**src/rtl/mux_guard.sv**
```systemverilog
// Column select guard: break-before-make dead time, per-column on-time ceiling,
// row-start strobe and sticky fault reporting for the LED column multiplexer.
module mux_guard #(
  parameter int N_MUX         = 8,
  parameter int DEAD_CYCLES   = 10,
  parameter int MAX_ON_CYCLES = 500
) (
  input  logic                     clk_50,
  input  logic                     rst,
  input  logic                     enable,
  input  logic [N_MUX-1:0]         mux_in,
  input  logic                     fault_clr,
  output logic [N_MUX-1:0]         mux_out,
  output logic                     row_start,
  output logic [$clog2(N_MUX)-1:0] row_idx,
  output logic                     fault_timeout,
  output logic                     fault_illegal
);

  localparam int IW = $clog2(N_MUX);
  localparam int DW = $clog2(DEAD_CYCLES + 1);
  localparam int OW = $clog2(MAX_ON_CYCLES);
  localparam logic [DW-1:0] DEAD_LAST = DW'(DEAD_CYCLES - 1);
  localparam logic [OW-1:0] ON_LAST   = OW'(MAX_ON_CYCLES - 1);

  typedef enum logic [1:0] {S_IDLE, S_DEAD, S_DRIVE, S_TIMEOUT} state_t;

  function automatic logic [IW-1:0] f_index(input logic [N_MUX-1:0] sel);
    f_index = '0;
    for (int i = 0; i < N_MUX; i++) begin
      if (sel[i]) f_index = IW'(i);
    end
  endfunction

  state_t           r_state;
  logic [N_MUX-1:0] r_sel;
  logic [N_MUX-1:0] r_mux_out;
  logic             r_row_start;
  logic [IW-1:0]    r_row_idx;
  logic [DW-1:0]    r_dead_cnt;
  logic [OW-1:0]    r_on_cnt;
  logic             r_fault_to;
  logic             r_fault_ill;

  logic w_zero;
  logic w_multi;
  logic w_same;
  logic w_set_ill;
  logic w_set_to;

  assign w_zero    = (mux_in == '0);
  assign w_multi   = ((mux_in & (mux_in - N_MUX'(1))) != '0);
  assign w_same    = (mux_in == r_sel);
  assign w_set_ill = enable & w_multi;
  assign w_set_to  = enable & ~w_multi & (r_state == S_DRIVE) & w_same & (r_on_cnt == ON_LAST);

  always_ff @(posedge clk_50 or posedge rst) begin
    if (rst) begin
      r_state     <= S_IDLE;
      r_sel       <= '0;
      r_mux_out   <= '0;
      r_row_start <= 1'b0;
      r_row_idx   <= '0;
      r_dead_cnt  <= '0;
      r_on_cnt    <= '0;
    end else begin
      r_row_start <= 1'b0;
      if (!enable || w_multi) begin
        r_state   <= S_IDLE;
        r_mux_out <= '0;
      end else begin
        case (r_state)
          S_IDLE, S_TIMEOUT: begin
            r_mux_out <= '0;
            if (r_state == S_TIMEOUT && w_same) begin
              r_state <= S_TIMEOUT;
            end else if (w_zero) begin
              r_state <= S_IDLE;
            end else begin
              r_sel      <= mux_in;
              r_row_idx  <= f_index(mux_in);
              r_dead_cnt <= '0;
              r_state    <= S_DEAD;
            end
          end
          S_DEAD: begin
            r_mux_out <= '0;
            if (w_zero) begin
              r_state <= S_IDLE;
            end else if (!w_same) begin
              r_sel      <= mux_in;
              r_row_idx  <= f_index(mux_in);
              r_dead_cnt <= '0;
            end else if (r_dead_cnt == DEAD_LAST) begin
              r_state     <= S_DRIVE;
              r_mux_out   <= r_sel;
              r_row_start <= 1'b1;
              r_on_cnt    <= '0;
            end else begin
              r_dead_cnt <= r_dead_cnt + DW'(1);
            end
          end
          S_DRIVE: begin
            if (w_zero) begin
              r_state   <= S_IDLE;
              r_mux_out <= '0;
            end else if (!w_same) begin
              // A new column always goes through dead time; never line-to-line.
              r_sel      <= mux_in;
              r_row_idx  <= f_index(mux_in);
              r_dead_cnt <= '0;
              r_state    <= S_DEAD;
              r_mux_out  <= '0;
            end else if (r_on_cnt == ON_LAST) begin
              r_state   <= S_TIMEOUT;
              r_mux_out <= '0;
            end else begin
              r_on_cnt <= r_on_cnt + OW'(1);
            end
          end
          default: begin
            r_state   <= S_IDLE;
            r_mux_out <= '0;
          end
        endcase
      end
    end
  end

  // A set event in the same cycle as fault_clr keeps the flag high.
  always_ff @(posedge clk_50 or posedge rst) begin
    if (rst) begin
      r_fault_to  <= 1'b0;
      r_fault_ill <= 1'b0;
    end else begin
      r_fault_to  <= w_set_to  | (r_fault_to  & ~fault_clr);
      r_fault_ill <= w_set_ill | (r_fault_ill & ~fault_clr);
    end
  end

  assign mux_out       = r_mux_out;
  assign row_start     = r_row_start;
  assign row_idx       = r_row_idx;
  assign fault_timeout = r_fault_to;
  assign fault_illegal = r_fault_ill;

endmodule

```
**config.mk**
```make
export PLATFORM = ihp-sg13g2
export DESIGN_NAME = mux_guard
export DESIGN_NICKNAME = d
export VERILOG_FILES = /design/src/rtl/mux_guard.sv
export SDC_FILE = /design/constraint.sdc
export NUM_CORES = 1
export LEC_CHECK = 0
export ABC_AREA = 1
export BUFFER_PORTS_ARGS = -buffer_cell sg13g2_buf_2
export CAP_MARGIN = 20
export CORE_MARGIN = 17
export CORE_UTILIZATION = 40
export CTS_CLUSTER_DIAMETER = 200
export CTS_CLUSTER_SIZE = 7
export DETAILED_ROUTE_END_ITERATION = 12
export MAX_ROUTING_LAYER = Metal4
export PLACE_DENSITY = 0.62
export SLEW_MARGIN = 25
export SYNTH_ARGS = -nofsm -noshare
export SYNTH_HDL_FRONTEND = slang
export SYNTH_SLANG_ARGS = --single-unit
```
**constraint.sdc**
```tcl
create_clock -name clk_50 -period 1.45 [get_ports clk_50]
set_clock_uncertainty 0.1 [all_clocks]
set_input_delay 0.0725 -clock clk_50 [delete_from_list [all_inputs] [get_ports clk_50]]
set_output_delay 0.0725 -clock clk_50 [all_outputs]
set_load 0.005 [all_outputs]
```
# Word-level counts from Yosys, hierarchy flattened
# Cells that the tools add are included.
[word_totals]
ff_bits = 37
in_bits = 12
output_inout_bits = 14
word_cells = 114
[classes]
n_addsub = 3
n_eq_ne = 21
mux = 55
n_bitwise = 13
reduce_logical = 13
[ops]
columns = ["op", "count"]
rows = [
  ["$mux 8", 11],
  ["$mux 9", 6],
  ["$mux 4", 7],
  ["$mux 3", 9],
  ["$pmux 8 s3", 1],
  ["$ne 2x2->1 const B", 11],
  ["$mux 2", 9],
  ["$pmux 9 s2", 1],
  ["$pmux 8 s2", 1],
  ["$pmux 4 s3", 1],
  ["$add 9x1->9 const B", 1],
  ["$eq 9x9->1 const B", 1],
  ["$and 8x8->8", 1],
  ["$eq 8x8->1", 1],
  ["$logic_not 8->1", 1],
  ["$ne 4x4->1 const B", 2],
  ["$reduce_and 8->1", 1],
  ["$reduce_bool 8->1", 1],
  ["$sub 8x1->8 const B", 1],
  ["$and 1x1->1", 7],
  ["$mux 1", 7],
  ["$reduce_and 7->1", 1],
  ["$pmux 2 s3", 1],
  ["$pmux 3 s2", 1],
  ["16 further kinds", 21],
]

# Logic depth before layout (Yosys ltp)
# Gate-level depths: netlist of run 1.
[logic_depth]
depth_word = 10
mapped_depth = 11
ltp_nobuf = 10

# Least setup slack after synthesis of run 1
# Ideal clock, no wire load.
[synth_timing]
path_kind = "register to register"
from = "register r_sel[2]"
to = "register r_mux_out[0], in the netlist mux_out[0]"
setup_ps = 129
t_arrival_ps = 1025
required_time_ps = 1221
setup_slack_ps = 195
stages_incl_launch_ff = 10
n_path_buf = 1
synth_period_minus_slack_ps = 1255
cell_sequence = "dfrbpq_1 -> xnor2_1 -> nand2_1 -> nor2_1 -> nand3_1 -> nor2b_1 -> and2_1 -> buf_1 -> nand2_1 -> o21ai_1"
[synth_between]
elab_chain_len = 5
word_cells_on_any_way = 8
cone_classes = "eq/ne (2); mux (6)"
[synth_lines]
columns = ["item", "line", "source"]
rows = [
  ["start: declaration", "36", "logic [N_MUX-1:0] r_sel;"],
  ["start signal: assignment", "80", "r_sel <= mux_in;"],
  ["start signal: assignment", "91", "r_sel <= mux_in;"],
  ["start signal: assignment", "109", "r_sel <= mux_in;"],
  ["$eq 8x8->1 (*)", "53", "assign w_same = (mux_in == r_sel);"],
  ["$mux 8 (on tied branches)", "107, 90", ""],
  ["$mux 8 (on tied branches)", "104, 88", ""],
  ["$pmux 8 s3", "72", "case (r_state)"],
  ["$mux 8", "68", "if (!enable || w_multi) begin"],
  ["end signal: assignment", "96", "r_mux_out <= r_sel;"],
  ["end: declaration", "37", "logic [N_MUX-1:0] r_mux_out;"],
]
# Mark *: on every way between the ends. The rest lies on a longest branch, timed or not.
# A chain may end at the register's enable or synchronous reset.

# Final worst setup path of run 1
[layout_timing]
from = "register r_sel[1]"
to = "register r_mux_out[2], in the netlist mux_out[2]"
# The elaborated chain is that of the path after synthesis.

==> impl_metrics.prom, run 1 <==
# TYPE chip_impl_metric gauge
chip_impl_metric{name="drive_above_1_share",unit=""} 0.149
chip_impl_metric{name="hold_viol_final",unit=""} 0
chip_impl_metric{name="finalNetCount",unit=""} 366
chip_impl_metric{name="max_freq",unit="GHz"} 0.774
chip_impl_metric{name="stdcell_count",unit=""} 355
chip_impl_metric{name="detailroute.via_count",unit=""} 1929
chip_impl_metric{name="io_pins",unit=""} 26
chip_impl_metric{name="port_buffers",unit=""} 25
chip_impl_metric{name="leakage",unit="µW"} 0.298
chip_impl_metric{name="timing_max_transition_violations_final",unit=""} 0
chip_impl_metric{name="worst_ep_required_time",unit="ns"} 1.45
chip_impl_metric{name="routedLengthmetal2",unit="mm"} 3.55
chip_impl_info{name="startpoint",value="r_sel[1]"} 1
chip_impl_metric{name="clock_tree.htree_level_count",unit=""} 3
chip_impl_metric{name="post_cts_clock_slew_at_the_launch_and_capture_registers_of_the_worst_setup_and_hold_paths",unit="ns"} 0.05
chip_impl_metric{name="residual_drc_count",unit=""} 0
chip_impl_metric{name="layout_worst_path_cycle_share",unit=""} 0.891
chip_impl_metric{name="synth_cells",unit=""} 278
chip_impl_metric{name="peakVddDrop",unit="mV"} 3.44
chip_impl_metric{name="max_slew_margin",unit=""} 0.905
chip_impl_metric{name="number_of_max_fanout_violations_in_the_final_report",unit=""} 0
chip_impl_metric{name="final_global_route_overflow_total",unit=""} 0
chip_impl_metric{name="avgRoutedWirePerCell",unit="µm"} 19.2
chip_impl_metric{name="place_hpwl",unit="mm"} 5.07
chip_impl_metric{name="antenna_violating_nets_post_route",unit=""} 0
chip_impl_metric{name="post_synth_instance_area",unit="µm²"} 3750
chip_impl_info{name="worstReg2RegStart",value="r_sel[1]"} 1
chip_impl_metric{name="cts_sinks",unit=""} 37
chip_impl_metric{name="ys_ff_latch",unit=""} 37
chip_impl_metric{name="timing.reg2reg.worst_path_depth",unit=""} 8
chip_impl_metric{name="placed_cells",unit=""} 331
chip_impl_metric{name="setup_total_negative_slack",unit="ns"} 0
chip_impl_metric{name="post_cts.repair.setup_buffers",unit=""} 0
chip_impl_info{name="crit_path_start_kind",value="flop"} 1
chip_impl_metric{name="data_arrival_time_of_the_worst_path",unit="ns"} 1.29
chip_impl_metric{name="synth_warnings",unit=""} 1
chip_impl_info{name="cts_root_buf",value="sg13g2_buf_4"} 1
chip_impl_info{name="synth.largest_area_cell",value="sg13g2_dfrbpq_1"} 1
chip_impl_metric{name="worst_slew_pin_slew",unit="ns"} 0.238
chip_impl_info{name="cp-endpoint",value="mux_out[2]"} 1
chip_impl_metric{name="finalWirelength",unit="mm"} 6.83
chip_impl_info{name="timing_worst_setup_path_type",value="reg -> reg"} 1
chip_impl_metric{name="metal4WireLength",unit="µm"} 141
chip_impl_metric{name="wire_length_of_the_first_global_routing_pass",unit="mm"} 11.6
chip_impl_metric{name="firstDrtPassIters",unit=""} 4
chip_impl_metric{name="hold_path_cells",unit=""} 5
chip_impl_info{name="run_status",value="completed"} 1
chip_impl_metric{name="via_count_of_the_first_global_routing_pass",unit=""} 1994
chip_impl_metric{name="pin_count_of_the_biggest_net_entering_global_routing",unit=""} 9
chip_impl_metric{name="design.core.area",unit="µm²"} 9120
chip_impl_metric{name="rrSetupSlack",unit="ns"} 0.16
chip_impl_metric{name="row_count",unit=""} 25
chip_impl_metric{name="number_of_design_rule_violations_left_by_the_first_detailed_router_iteration",unit=""} 142
chip_impl_metric{name="report.final.setup_viol",unit=""} 0
chip_impl_metric{name="well_tap_count",unit=""} 0
chip_impl_info{name="synth_top_cells_by_area",value="sg13g2_dfrbpq_1 (48%), sg13g2_nand2_1 (15%), sg13g2_o21ai_1 (6.3%), sg13g2_inv_1 (5.4%), sg13g2_nand3_1 (5.3%)"} 1
chip_impl_metric{name="clkLatencyLatePin",unit="ns"} 0.23
chip_impl_info{name="most-common-layout-cells",value="sg13g2_nand2_1 (73), sg13g2_inv_1 (40), sg13g2_dfrbpq_1 (37)"} 1
chip_impl_metric{name="die_h",unit="µm"} 131
chip_impl_metric{name="ctsLongestPathBuffers",unit=""} 2
chip_impl_metric{name="syn_to_final_growth",unit="%"} 21.8
chip_impl_metric{name="die_w",unit="µm"} 131
chip_impl_metric{name="die-area",unit="µm²"} 17100
chip_impl_info{name="cts_tree",value="built"} 1
chip_impl_info{name="worstSetupEndpointType",value="flop"} 1
chip_impl_metric{name="final_period_minus_worst_setup_slack",unit="ns"} 1.29
chip_impl_metric{name="ys_types",unit=""} 20
chip_impl_metric{name="utilization",unit=""} 0.501
chip_impl_info{name="final_common_cell",value="sg13g2_nand2_1"} 1
chip_impl_metric{name="ratio_of_total_power_to_cell_area",unit="nW/µm²"} 464
chip_impl_info{name="grt_setup_unrepaired",value="no"} 1
chip_impl_metric{name="synthesis.area_per_instance",unit="µm²"} 13.5
chip_impl_metric{name="initial_core_util",unit=""} 0.411
chip_impl_metric{name="viasPerCell",unit=""} 5.43
chip_impl_metric{name="grt_antenna_before_repair",unit=""} 0
chip_impl_metric{name="gp_congestion",unit=""} 0.585
chip_impl_metric{name="syn-num-nets",unit=""} 290
chip_impl_info{name="timing.hold.worst.class",value="in -> reg"} 1
chip_impl_metric{name="worstPathMaxFanout",unit=""} 8
chip_impl_info{name="reg2reg_to",value="mux_out[2]"} 1
chip_impl_metric{name="max_cap_viols",unit=""} 0
chip_impl_metric{name="synth_top_cell_area_share",unit=""} 0.483
chip_impl_metric{name="cts_inserted_buffers",unit=""} 9
chip_impl_metric{name="grt.total_usage",unit=""} 0.0827
chip_impl_metric{name="yosysSeqAreaShare",unit=""} 0.483
chip_impl_metric{name="num_antenna_cells",unit=""} 0
chip_impl_metric{name="metal3WireLength",unit="mm"} 3.14
routing by layer:
metal | vias to the layer above | track usage | part of all wire
Metal5 | - | - | 0
Metal4 | 0 | 0 | 0.021
Metal3 | 20 | 0.0944 | 0.46
Metal2 | 849 | 0.150 | 0.52
Metal1 | 1060 | - | -
kinds of logic after synthesis:
family,synth area share
simple gates,0.330
buf+inv,0.0643
flops,0.483
compound gates,0.0832
xor+xnor,0.0387
sequential cells by signal (all words and copies together) (netlist names):
signal         flops
fault_illegal      1
fault_timeout      1
mux_out            8
r_dead_cnt         4
r_on_cnt           9
r_sel              8
r_state            2
row_idx            3
row_start          1
layout make-up:
cell class	count	area [µm²]
Multi-Input combinational cell	199	1730
Inverter	38	209
Timing Repair Buffer	69	668
Sequential cell	37	1810
Clock inverter	3	16.3
Clock buffer	9	131
Fill cell	575	4550
what timing repair did:
| action | 4_1_cts | 5_1_grt |
|---|---|---|
| endpoints found under the setup margin | 0 | 32 |
| resized for setup | 0 | 9 |
| hold buffers | 12 | 0 |
| hold endpoints to repair | 11 | 0 |
where the power goes:
group	internal, µW	switching [µW]
registers	1450	20.8
clock network	234	247
logic	87.4	86.4
total	1770	354
Yosys cell counts, drive strengths merged:
library cell and count:
xnor2 9, nand3 22, nand4 3, a21oi 7
inv 38, nor2 29, o21ai 26, buf 4
xor2 1, dfrbpq 37, nand2b 3, nor3 9
nand2 78, and2 2, a21o 1, nor2b 9
worst min-delay path by stage:
stage | startpoint | slack (ns) | end
finish | enable | 0.02 | r_state[1]
global route | enable | 0.02 | r_state[1]
CTS | enable | 0.02 | r_state[1]
detailed placement | fault_clr | 0.13 | fault_illegal
global placement | fault_clr | 0.12 | fault_illegal
floorplan | fault_clr | 0.05 | fault_illegal
metrics by stage:
stage	worst slack, ns	cell area [µm²]	total power [µW]	hold WS, ns
2_1_floorplan	0.195	3750	1560	0.0534
3_3_place_gp	0.0451	4180	1630	0.122
3_5_place_dp	0.00327	4180	1630	0.135
4_1_cts	0.0733	4530	2130	0.0171
5_1_grt	0.00114	4570	2200	0.0247
6_report	0.158	4570	2120	0.0250
critical path, cell delays in order, from the launching register on:
cell and delay [ns]:
sg13g2_dfrbpq_1 0.21, sg13g2_xnor2_1 0.10, sg13g2_nand2_1 0.07, sg13g2_nor2_2 0.10
sg13g2_nand2_2 0.10, sg13g2_nor2_1 0.11, sg13g2_nand3_1 0.11, sg13g2_buf_2 0.15
sg13g2_o21ai_1 0.11
(Power assumes the default switching activity.)
==> run 2, diff against run 1 <==
CAP_MARGIN = 0   (was 20)
CORE_MARGIN = 30   (was 17)
==> run 2 against run 1 <==
  * Final cell count fell by 0.85%
  * Via count decreased by 0.16%
  * Clock-buffer cell count unchanged
  * Design area down 0.48%
  * Non-clock buffer count fell by 3
  * Critical path depth is 2 higher
  * Worst setup slack got worse by 0.037 ns
  * Clock power is 2% lower
  * Flip-flop and latch count unchanged
  * First-iteration DRC count fell by 19%
  * Maximum frequency down 2.8%
==> impl_metrics.prom, run 2 (synthesis results as in run 1) <==
# TYPE chip_impl_metric gauge
chip_impl_metric{name="max_slew_margin",unit=""} 0.909
chip_impl_metric{name="post_cts_clock_slew_at_the_launch_and_capture_registers_of_the_worst_setup_and_hold_paths",unit="ns"} 0.04
chip_impl_metric{name="largest_reg_flops",unit=""} 9
chip_impl_metric{name="detailroute.via_count",unit=""} 1926
chip_impl_info{name="cts_tree",value="built"} 1
chip_impl_metric{name="well_tap_count",unit=""} 0
chip_impl_metric{name="final_global_route_overflow_total",unit=""} 0
chip_impl_metric{name="worst_slew_pin_slew",unit="ns"} 0.229
chip_impl_metric{name="power.switching",unit="µW"} 346
chip_impl_metric{name="timing.final.ws_setup",unit="ns"} 0.120
chip_impl_info{name="worstReg2RegStart",value="r_sel[2]"} 1
chip_impl_metric{name="grt_antenna_before_repair",unit=""} 0
chip_impl_metric{name="hold_viol_final",unit=""} 0
chip_impl_metric{name="setup_total_negative_slack",unit="ns"} 0
chip_impl_metric{name="power.combinational.fraction",unit=""} 0.083
chip_impl_metric{name="final_period_minus_worst_setup_slack",unit="ns"} 1.33
chip_impl_metric{name="finalNetCount",unit=""} 363
chip_impl_metric{name="ratio_of_total_power_to_cell_area",unit="nW/µm²"} 465
chip_impl_metric{name="num_antenna_cells",unit=""} 0
chip_impl_metric{name="num-fill-cells",unit=""} 565
chip_impl_metric{name="residual_drc_count",unit=""} 0
chip_impl_info{name="most-common-layout-cells",value="sg13g2_nand2_1 (74), sg13g2_inv_1 (40), sg13g2_dfrbpq_1 (37)"} 1
chip_impl_info{name="timing_worst_setup_path_type",value="reg -> reg"} 1
chip_impl_metric{name="port_buffers",unit=""} 25
chip_impl_metric{name="firstDrtPassIters",unit=""} 4
chip_impl_metric{name="initial_core_util",unit=""} 0.411
chip_impl_metric{name="gp_congestion",unit=""} 0.584
chip_impl_metric{name="worst_ep_required_time",unit="ns"} 1.46
chip_impl_metric{name="row_count",unit=""} 25
chip_impl_metric{name="clock_tree.htree_level_count",unit=""} 3
chip_impl_metric{name="antenna_violating_nets_post_route",unit=""} 0
chip_impl_metric{name="timing_max_transition_violations_final",unit=""} 0
chip_impl_info{name="grt_setup_unrepaired",value="no"} 1
chip_impl_metric{name="peakVddDrop",unit="mV"} 3.90
chip_impl_metric{name="pin_count_of_the_biggest_net_entering_global_routing",unit=""} 9
chip_impl_info{name="crit_path_start_kind",value="flop"} 1
chip_impl_info{name="cp_cell_sequence",value="xnor2_1 > nand2_1 > nor2_2 > nand2_2 > nor2b_1 > nor2b_1 > nor2_2 > buf_1 > nand3_1 > nand2_1"} 1
chip_impl_metric{name="viasPerCell",unit=""} 5.47
chip_impl_metric{name="place_hpwl",unit="mm"} 5.39
chip_impl_metric{name="multi_input_area",unit="µm²"} 1710
chip_impl_metric{name="io_pins",unit=""} 26
chip_impl_metric{name="clkLatencyLatePin",unit="ns"} 0.23
chip_impl_metric{name="rrSetupSlack",unit="ns"} 0.12
chip_impl_info{name="cts_root_buf",value="sg13g2_buf_4"} 1
chip_impl_metric{name="max_freq",unit="GHz"} 0.752
chip_impl_info{name="startpoint",value="r_sel[2]"} 1
chip_impl_metric{name="number_of_max_fanout_violations_in_the_final_report",unit=""} 0
chip_impl_info{name="run_status",value="completed"} 1
chip_impl_metric{name="via_count_of_the_first_global_routing_pass",unit=""} 1998
chip_impl_metric{name="drive_above_1_share",unit=""} 0.145
chip_impl_info{name="hold_start",value="mux_in[7]"} 1
chip_impl_metric{name="ctsLongestPathBuffers",unit=""} 2
chip_impl_metric{name="layout_worst_path_cycle_share",unit=""} 0.917
chip_impl_metric{name="data_arrival_time_of_the_worst_path",unit="ns"} 1.34
chip_impl_metric{name="detailedPlace.worstSlack",unit="ns"} 0.0501
chip_impl_metric{name="seq_power_share",unit=""} 0.694
chip_impl_metric{name="leakage",unit="µW"} 0.302
chip_impl_metric{name="number_of_design_rule_violations_left_by_the_first_detailed_router_iteration",unit=""} 115
chip_impl_info{name="timing.hold.worst.class",value="in -> reg"} 1
chip_impl_metric{name="timing.reg2reg.worst_path_depth",unit=""} 10
chip_impl_info{name="worstSetupEndpointType",value="flop"} 1
chip_impl_metric{name="cts_inserted_buffers",unit=""} 9
chip_impl_metric{name="die_w",unit="µm"} 157
chip_impl_metric{name="clock_power_share",unit=""} 0.223
chip_impl_metric{name="die-area",unit="µm²"} 24600
chip_impl_info{name="top_register",value="r_on_cnt"} 1
chip_impl_metric{name="cts_sinks",unit=""} 37
chip_impl_metric{name="die_h",unit="µm"} 157
chip_impl_metric{name="area.sequential",unit="µm²"} 1810
chip_impl_metric{name="avgRoutedWirePerCell",unit="µm"} 20.0
chip_impl_metric{name="syn_to_final_growth",unit="%"} 21.2
chip_impl_metric{name="report.final.setup_viol",unit=""} 0
chip_impl_info{name="critical_path.slowest_cell",value="sg13g2_dfrbpq_1"} 1
chip_impl_metric{name="worst_path_largest_cell_delay",unit="ns"} 0.20
chip_impl_info{name="final_common_cell",value="sg13g2_nand2_1"} 1
chip_impl_metric{name="worstPathMaxFanout",unit=""} 5
chip_impl_metric{name="power.share.switching",unit=""} 0.164
chip_impl_metric{name="finalWirelength",unit="mm"} 7.03
chip_impl_info{name="cp-endpoint",value="r_on_cnt[2]"} 1
chip_impl_metric{name="intPower",unit="µW"} 1770
chip_impl_metric{name="max_cap_viols",unit=""} 0
chip_impl_info{name="reg2reg_to",value="r_on_cnt[2]"} 1
chip_impl_metric{name="wire_length_of_the_first_global_routing_pass",unit="mm"} 11.5
chip_impl_metric{name="design.core.area",unit="µm²"} 9120
chip_impl_metric{name="grt.total_usage",unit=""} 0.0578
-- run 2: cell count changes in the layout (fill, tap and decap cells not counted), sizes merged --
cell / before / now
dlygate4sd3: 12 / 10
buf: 66 / 65
-- run 2: area by class of cell --
type,count,share of cell area
Clock buffer,9,0.0287
Timing Repair Buffer,66,0.146
Clock inverter,3,0.00359
Sequential cell,37,0.399
Multi-Input combinational cell,199,0.377
Inverter,38,0.0459
-- run 2: routing by layer --
| metal | wire length (µm) | track usage | vias up |
|---|---|---|---|
| Metal3 | 3330 | 0.0707 | 24 |
| Metal4 | 72 | 0 | 0 |
| Metal2 | 3620 | 0.0990 | 853 |
| Metal1 | - | - | 1049 |
| Metal5 | 0 | - | - |
-- run 2: how the worst min path moves through the flow --
| stage | slack, ns | cells after the start | endpoint |
|---|---|---|---|
| floorplan | 0.05 | 1 | fault_illegal |
| global placement | 0.13 | 2 | fault_illegal |
| detailed placement | 0.14 | 2 | fault_illegal |
| CTS | 0.007 | 3 | row_idx[0] |
| global route | 0.03 | 5 | r_state[1] |
| finish | 0.008 | 3 | row_idx[0] |
-- run 2: stage by stage --
step | std cells | total power, µW | hold WS [ns] | instance area (µm²) | utilization
floorplan | 278 | 1560 | 0.0534 | 3750 | -
global placement | 330 | 1640 | 0.127 | 4210 | 0.462
detailed placement | 330 | 1640 | 0.139 | 4210 | 0.462
CTS | 352 | 2120 | 0.00686 | 4520 | 0.496
global route | 352 | 2190 | 0.0262 | 4550 | 0.499
finish | 352 | 2110 | 0.00805 | 4550 | 0.499
-- run 2: power groups by stage --
stage	combinational (µW)	sequential, µW	clock, µW
after global placement	155	1480	0
final	175	1470	471
after floorplan	77.9	1480	0
after CTS	173	1460	481
after detailed placement	155	1480	0
after global routing	200	1470	523
-- run 2: worst max-delay path, delay by kind of cell (launching register included) --
family,cells,cell delay [ns]
and+or+nand+nor,8,0.65
DFF,1,0.20
buffers and inverters,1,0.15
xor gates and xnor gates,1,0.10
-- run 2: timing repair --
| item | in CTS | in global routing |
|---|---|---|
| hold buffers | 10 | 0 |
| setup endpoints to repair | 0 | 32 |
| setup buffers | 0 | 0 |
| hold endpoints to repair | 10 | 0 |
| resized for setup | 0 | 7 |
==> run 3, diff against run 2 <==
CELL_PAD_IN_SITES_DETAIL_PLACEMENT = 1   (was not set)
CELL_PAD_IN_SITES_GLOBAL_PLACEMENT = 2   (was not set)
CORE_UTILIZATION = 36   (was 40)
PLACE_DENSITY = 0.83   (was 0.62)
==> run 3 against run 2 <==
  * Register-to-register slack hardly changed
  * Worst setup slack better by 0.010 ns
  * Sequential share of layout area is 0.19 points lower
  * Worst hold slack better by 0.0047 ns
  * Flip-flop and latch count stayed put
  * First-iteration DRC count is 54% lower
  * Critical path type unchanged
  * Largest power group unchanged
==> impl_metrics.prom, run 3 (synthesis results as in run 1) <==
# TYPE chip_impl_metric gauge
chip_impl_metric{name="gp_congestion",unit=""} 0.594
chip_impl_info{name="most-common-layout-cells",value="sg13g2_nand2_1 (74), sg13g2_inv_1 (40), sg13g2_dfrbpq_1 (37)"} 1
chip_impl_metric{name="detailroute.via_count",unit=""} 1941
chip_impl_metric{name="syn_to_final_growth",unit="%"} 21.8
chip_impl_metric{name="antenna_violating_nets_post_route",unit=""} 0
chip_impl_metric{name="num_antenna_cells",unit=""} 0
chip_impl_metric{name="avgRoutedWirePerCell",unit="µm"} 22.8
chip_impl_metric{name="max_freq",unit="GHz"} 0.758
chip_impl_metric{name="ratio_of_total_power_to_cell_area",unit="nW/µm²"} 467
chip_impl_metric{name="clock_tree.htree_level_count",unit=""} 3
chip_impl_info{name="final_common_cell",value="sg13g2_nand2_1"} 1
chip_impl_metric{name="worst_ep_required_time",unit="ns"} 1.45
chip_impl_metric{name="via_count_of_the_first_global_routing_pass",unit=""} 2215
chip_impl_metric{name="residual_drc_count",unit=""} 0
chip_impl_metric{name="number_of_max_fanout_violations_in_the_final_report",unit=""} 0
chip_impl_metric{name="max_cap_viols",unit=""} 0
chip_impl_metric{name="hold_viol_final",unit=""} 0
chip_impl_metric{name="worstPathMaxFanout",unit=""} 8
chip_impl_info{name="cts_tree",value="built"} 1
chip_impl_metric{name="metal4WireLength",unit="µm"} 165
chip_impl_metric{name="final_global_route_overflow_total",unit=""} 0
chip_impl_metric{name="finalWirelength",unit="mm"} 8.12
chip_impl_metric{name="metal3WireLength",unit="mm"} 3.62
chip_impl_info{name="worstSetupEndpointType",value="flop"} 1
chip_impl_info{name="timing.hold.worst.class",value="in -> reg"} 1
chip_impl_metric{name="postPlaceCellArea",unit="µm²"} 4220
chip_impl_metric{name="routedLengthmetal2",unit="mm"} 4.33
chip_impl_metric{name="die-area",unit="µm²"} 26300
chip_impl_info{name="timing_worst_setup_path_type",value="reg -> reg"} 1
chip_impl_metric{name="number_of_design_rule_violations_left_by_the_first_detailed_router_iteration",unit=""} 53
chip_impl_metric{name="timing_max_transition_violations_final",unit=""} 0
chip_impl_metric{name="initial_core_util",unit=""} 0.375
chip_impl_metric{name="cts_sinks",unit=""} 37
chip_impl_metric{name="ctsLongestPathBuffers",unit=""} 2
chip_impl_metric{name="grt_antenna_before_repair",unit=""} 0
chip_impl_info{name="run_status",value="completed"} 1
chip_impl_metric{name="report.final.setup_viol",unit=""} 0
chip_impl_metric{name="io_pins",unit=""} 26
chip_impl_metric{name="port_buffers",unit=""} 25
chip_impl_metric{name="row_count",unit=""} 26
chip_impl_metric{name="detailedPlace.worstSlack",unit="ns"} 0.0178
chip_impl_metric{name="layout_worst_path_cycle_share",unit=""} 0.910
chip_impl_metric{name="place_hpwl",unit="mm"} 6.17
chip_impl_metric{name="max_slew_margin",unit=""} 0.910
chip_impl_metric{name="pin_count_of_the_biggest_net_entering_global_routing",unit=""} 9
chip_impl_metric{name="final_design_area_no_fill",unit="µm²"} 4570
chip_impl_metric{name="firstDrtPassIters",unit=""} 4
chip_impl_metric{name="largest_reg_flops",unit=""} 9
chip_impl_metric{name="post_cts_clock_slew_at_the_launch_and_capture_registers_of_the_worst_setup_and_hold_paths",unit="ns"} 0.04
chip_impl_metric{name="timing.final.ws_setup",unit="ns"} 0.130
chip_impl_metric{name="die_h",unit="µm"} 162
chip_impl_metric{name="final_period_minus_worst_setup_slack",unit="ns"} 1.32
chip_impl_metric{name="die_w",unit="µm"} 162
chip_impl_metric{name="cts_inserted_buffers",unit=""} 9
chip_impl_metric{name="viasPerCell",unit=""} 5.44
chip_impl_info{name="top_register",value="r_on_cnt"} 1
chip_impl_metric{name="wire_length_of_the_first_global_routing_pass",unit="mm"} 13.3
chip_impl_metric{name="finalNetCount",unit=""} 368
chip_impl_metric{name="data_arrival_time_of_the_worst_path",unit="ns"} 1.32
chip_impl_metric{name="clkLatencyLatePin",unit="ns"} 0.23
chip_impl_info{name="crit_path_start_kind",value="flop"} 1
chip_impl_metric{name="peakVddDrop",unit="mV"} 4.04
chip_impl_metric{name="drive_above_1_share",unit=""} 0.157
chip_impl_metric{name="leakage",unit="µW"} 0.322
chip_impl_info{name="cts_root_buf",value="sg13g2_buf_4"} 1
chip_impl_metric{name="design.core.area",unit="µm²"} 10000
chip_impl_metric{name="grt.total_usage",unit=""} 0.0618
chip_impl_metric{name="worst_slew_pin_slew",unit="ns"} 0.225
chip_impl_metric{name="well_tap_count",unit=""} 0
[run 3: changes by cell type in the layout (fill, tap and decap cells not counted), sizes merged]
| cell | before | now |
|---|---|---|
| buf | 65 | 70 |
[run 3: critical path, stage by stage (launching register included)]
cell	delay, ns
sg13g2_dfrbpq_1	0.21
sg13g2_xnor2_1	0.11
sg13g2_nand2_1	0.10
sg13g2_nor2_2	0.10
sg13g2_nand2_2	0.09
sg13g2_nor2_1	0.11
sg13g2_nand3_1	0.15
sg13g2_buf_4	0.14
sg13g2_o21ai_1	0.08
[run 3: timing repair]
action                                 CTS  global route
setup buffers                            0             1
endpoints found under the hold margin   11             0
hold buffers                            10             0
gates resized for setup                  0             8
setup endpoints to repair                0            33
[run 3: per-layer routing]
layer | vias to the layer above | share of wire | global-route usage
Metal1 | 1064 | - | -
Metal2 | 858 | 0.53 | 0.112
Metal3 | 19 | 0.45 | 0.0699
Metal4 | 0 | 0.020 | 0.000687
Metal5 | - | 0 | -
[run 3: area by class of cell]
type / count / area [µm²]
Inverter: 38 / 209
Clock buffer: 9 / 131
Clock inverter: 3 / 16.3
Sequential cell: 37 / 1810
Timing Repair Buffer: 71 / 679
Multi-Input combinational cell: 199 / 1720
Fill cell: 742 / 5430
[run 3: worst paths after layout]
check                      slack [ns]  cells after the start  startpoint            end
max                              0.13                      8    r_sel[1]     mux_out[6]
min                              0.01                      5      enable     r_state[1]
max reg2reg                      0.13                      8    r_sel[1]     mux_out[6]
min reg2reg                      0.20                      2  mux_out[3]     mux_out[3]
max in group asynchronous        0.79                      4         rst     mux_out[7]
min in group asynchronous        0.13                      2         rst  fault_timeout
[run 3: power breakdown]
group	total (µW)	switching (µW)	internal [µW]
sequential	1460	19.1	1450
combinational	183	95.7	86.9
clock	486	252	234
[run 3: per-stage QoR]
stage                     cells  total power, µW  utilization  hold WS, ns  TNS, ns
after detailed placement    334             1640        0.422        0.132        0
final                       357             2130        0.457       0.0127        0
after floorplan             278             1560            -       0.0534        0
after global placement      334             1640        0.422        0.128        0
after CTS                   356             2140        0.453      0.00526        0
after global routing        357             2210        0.457       0.0158  -0.0372
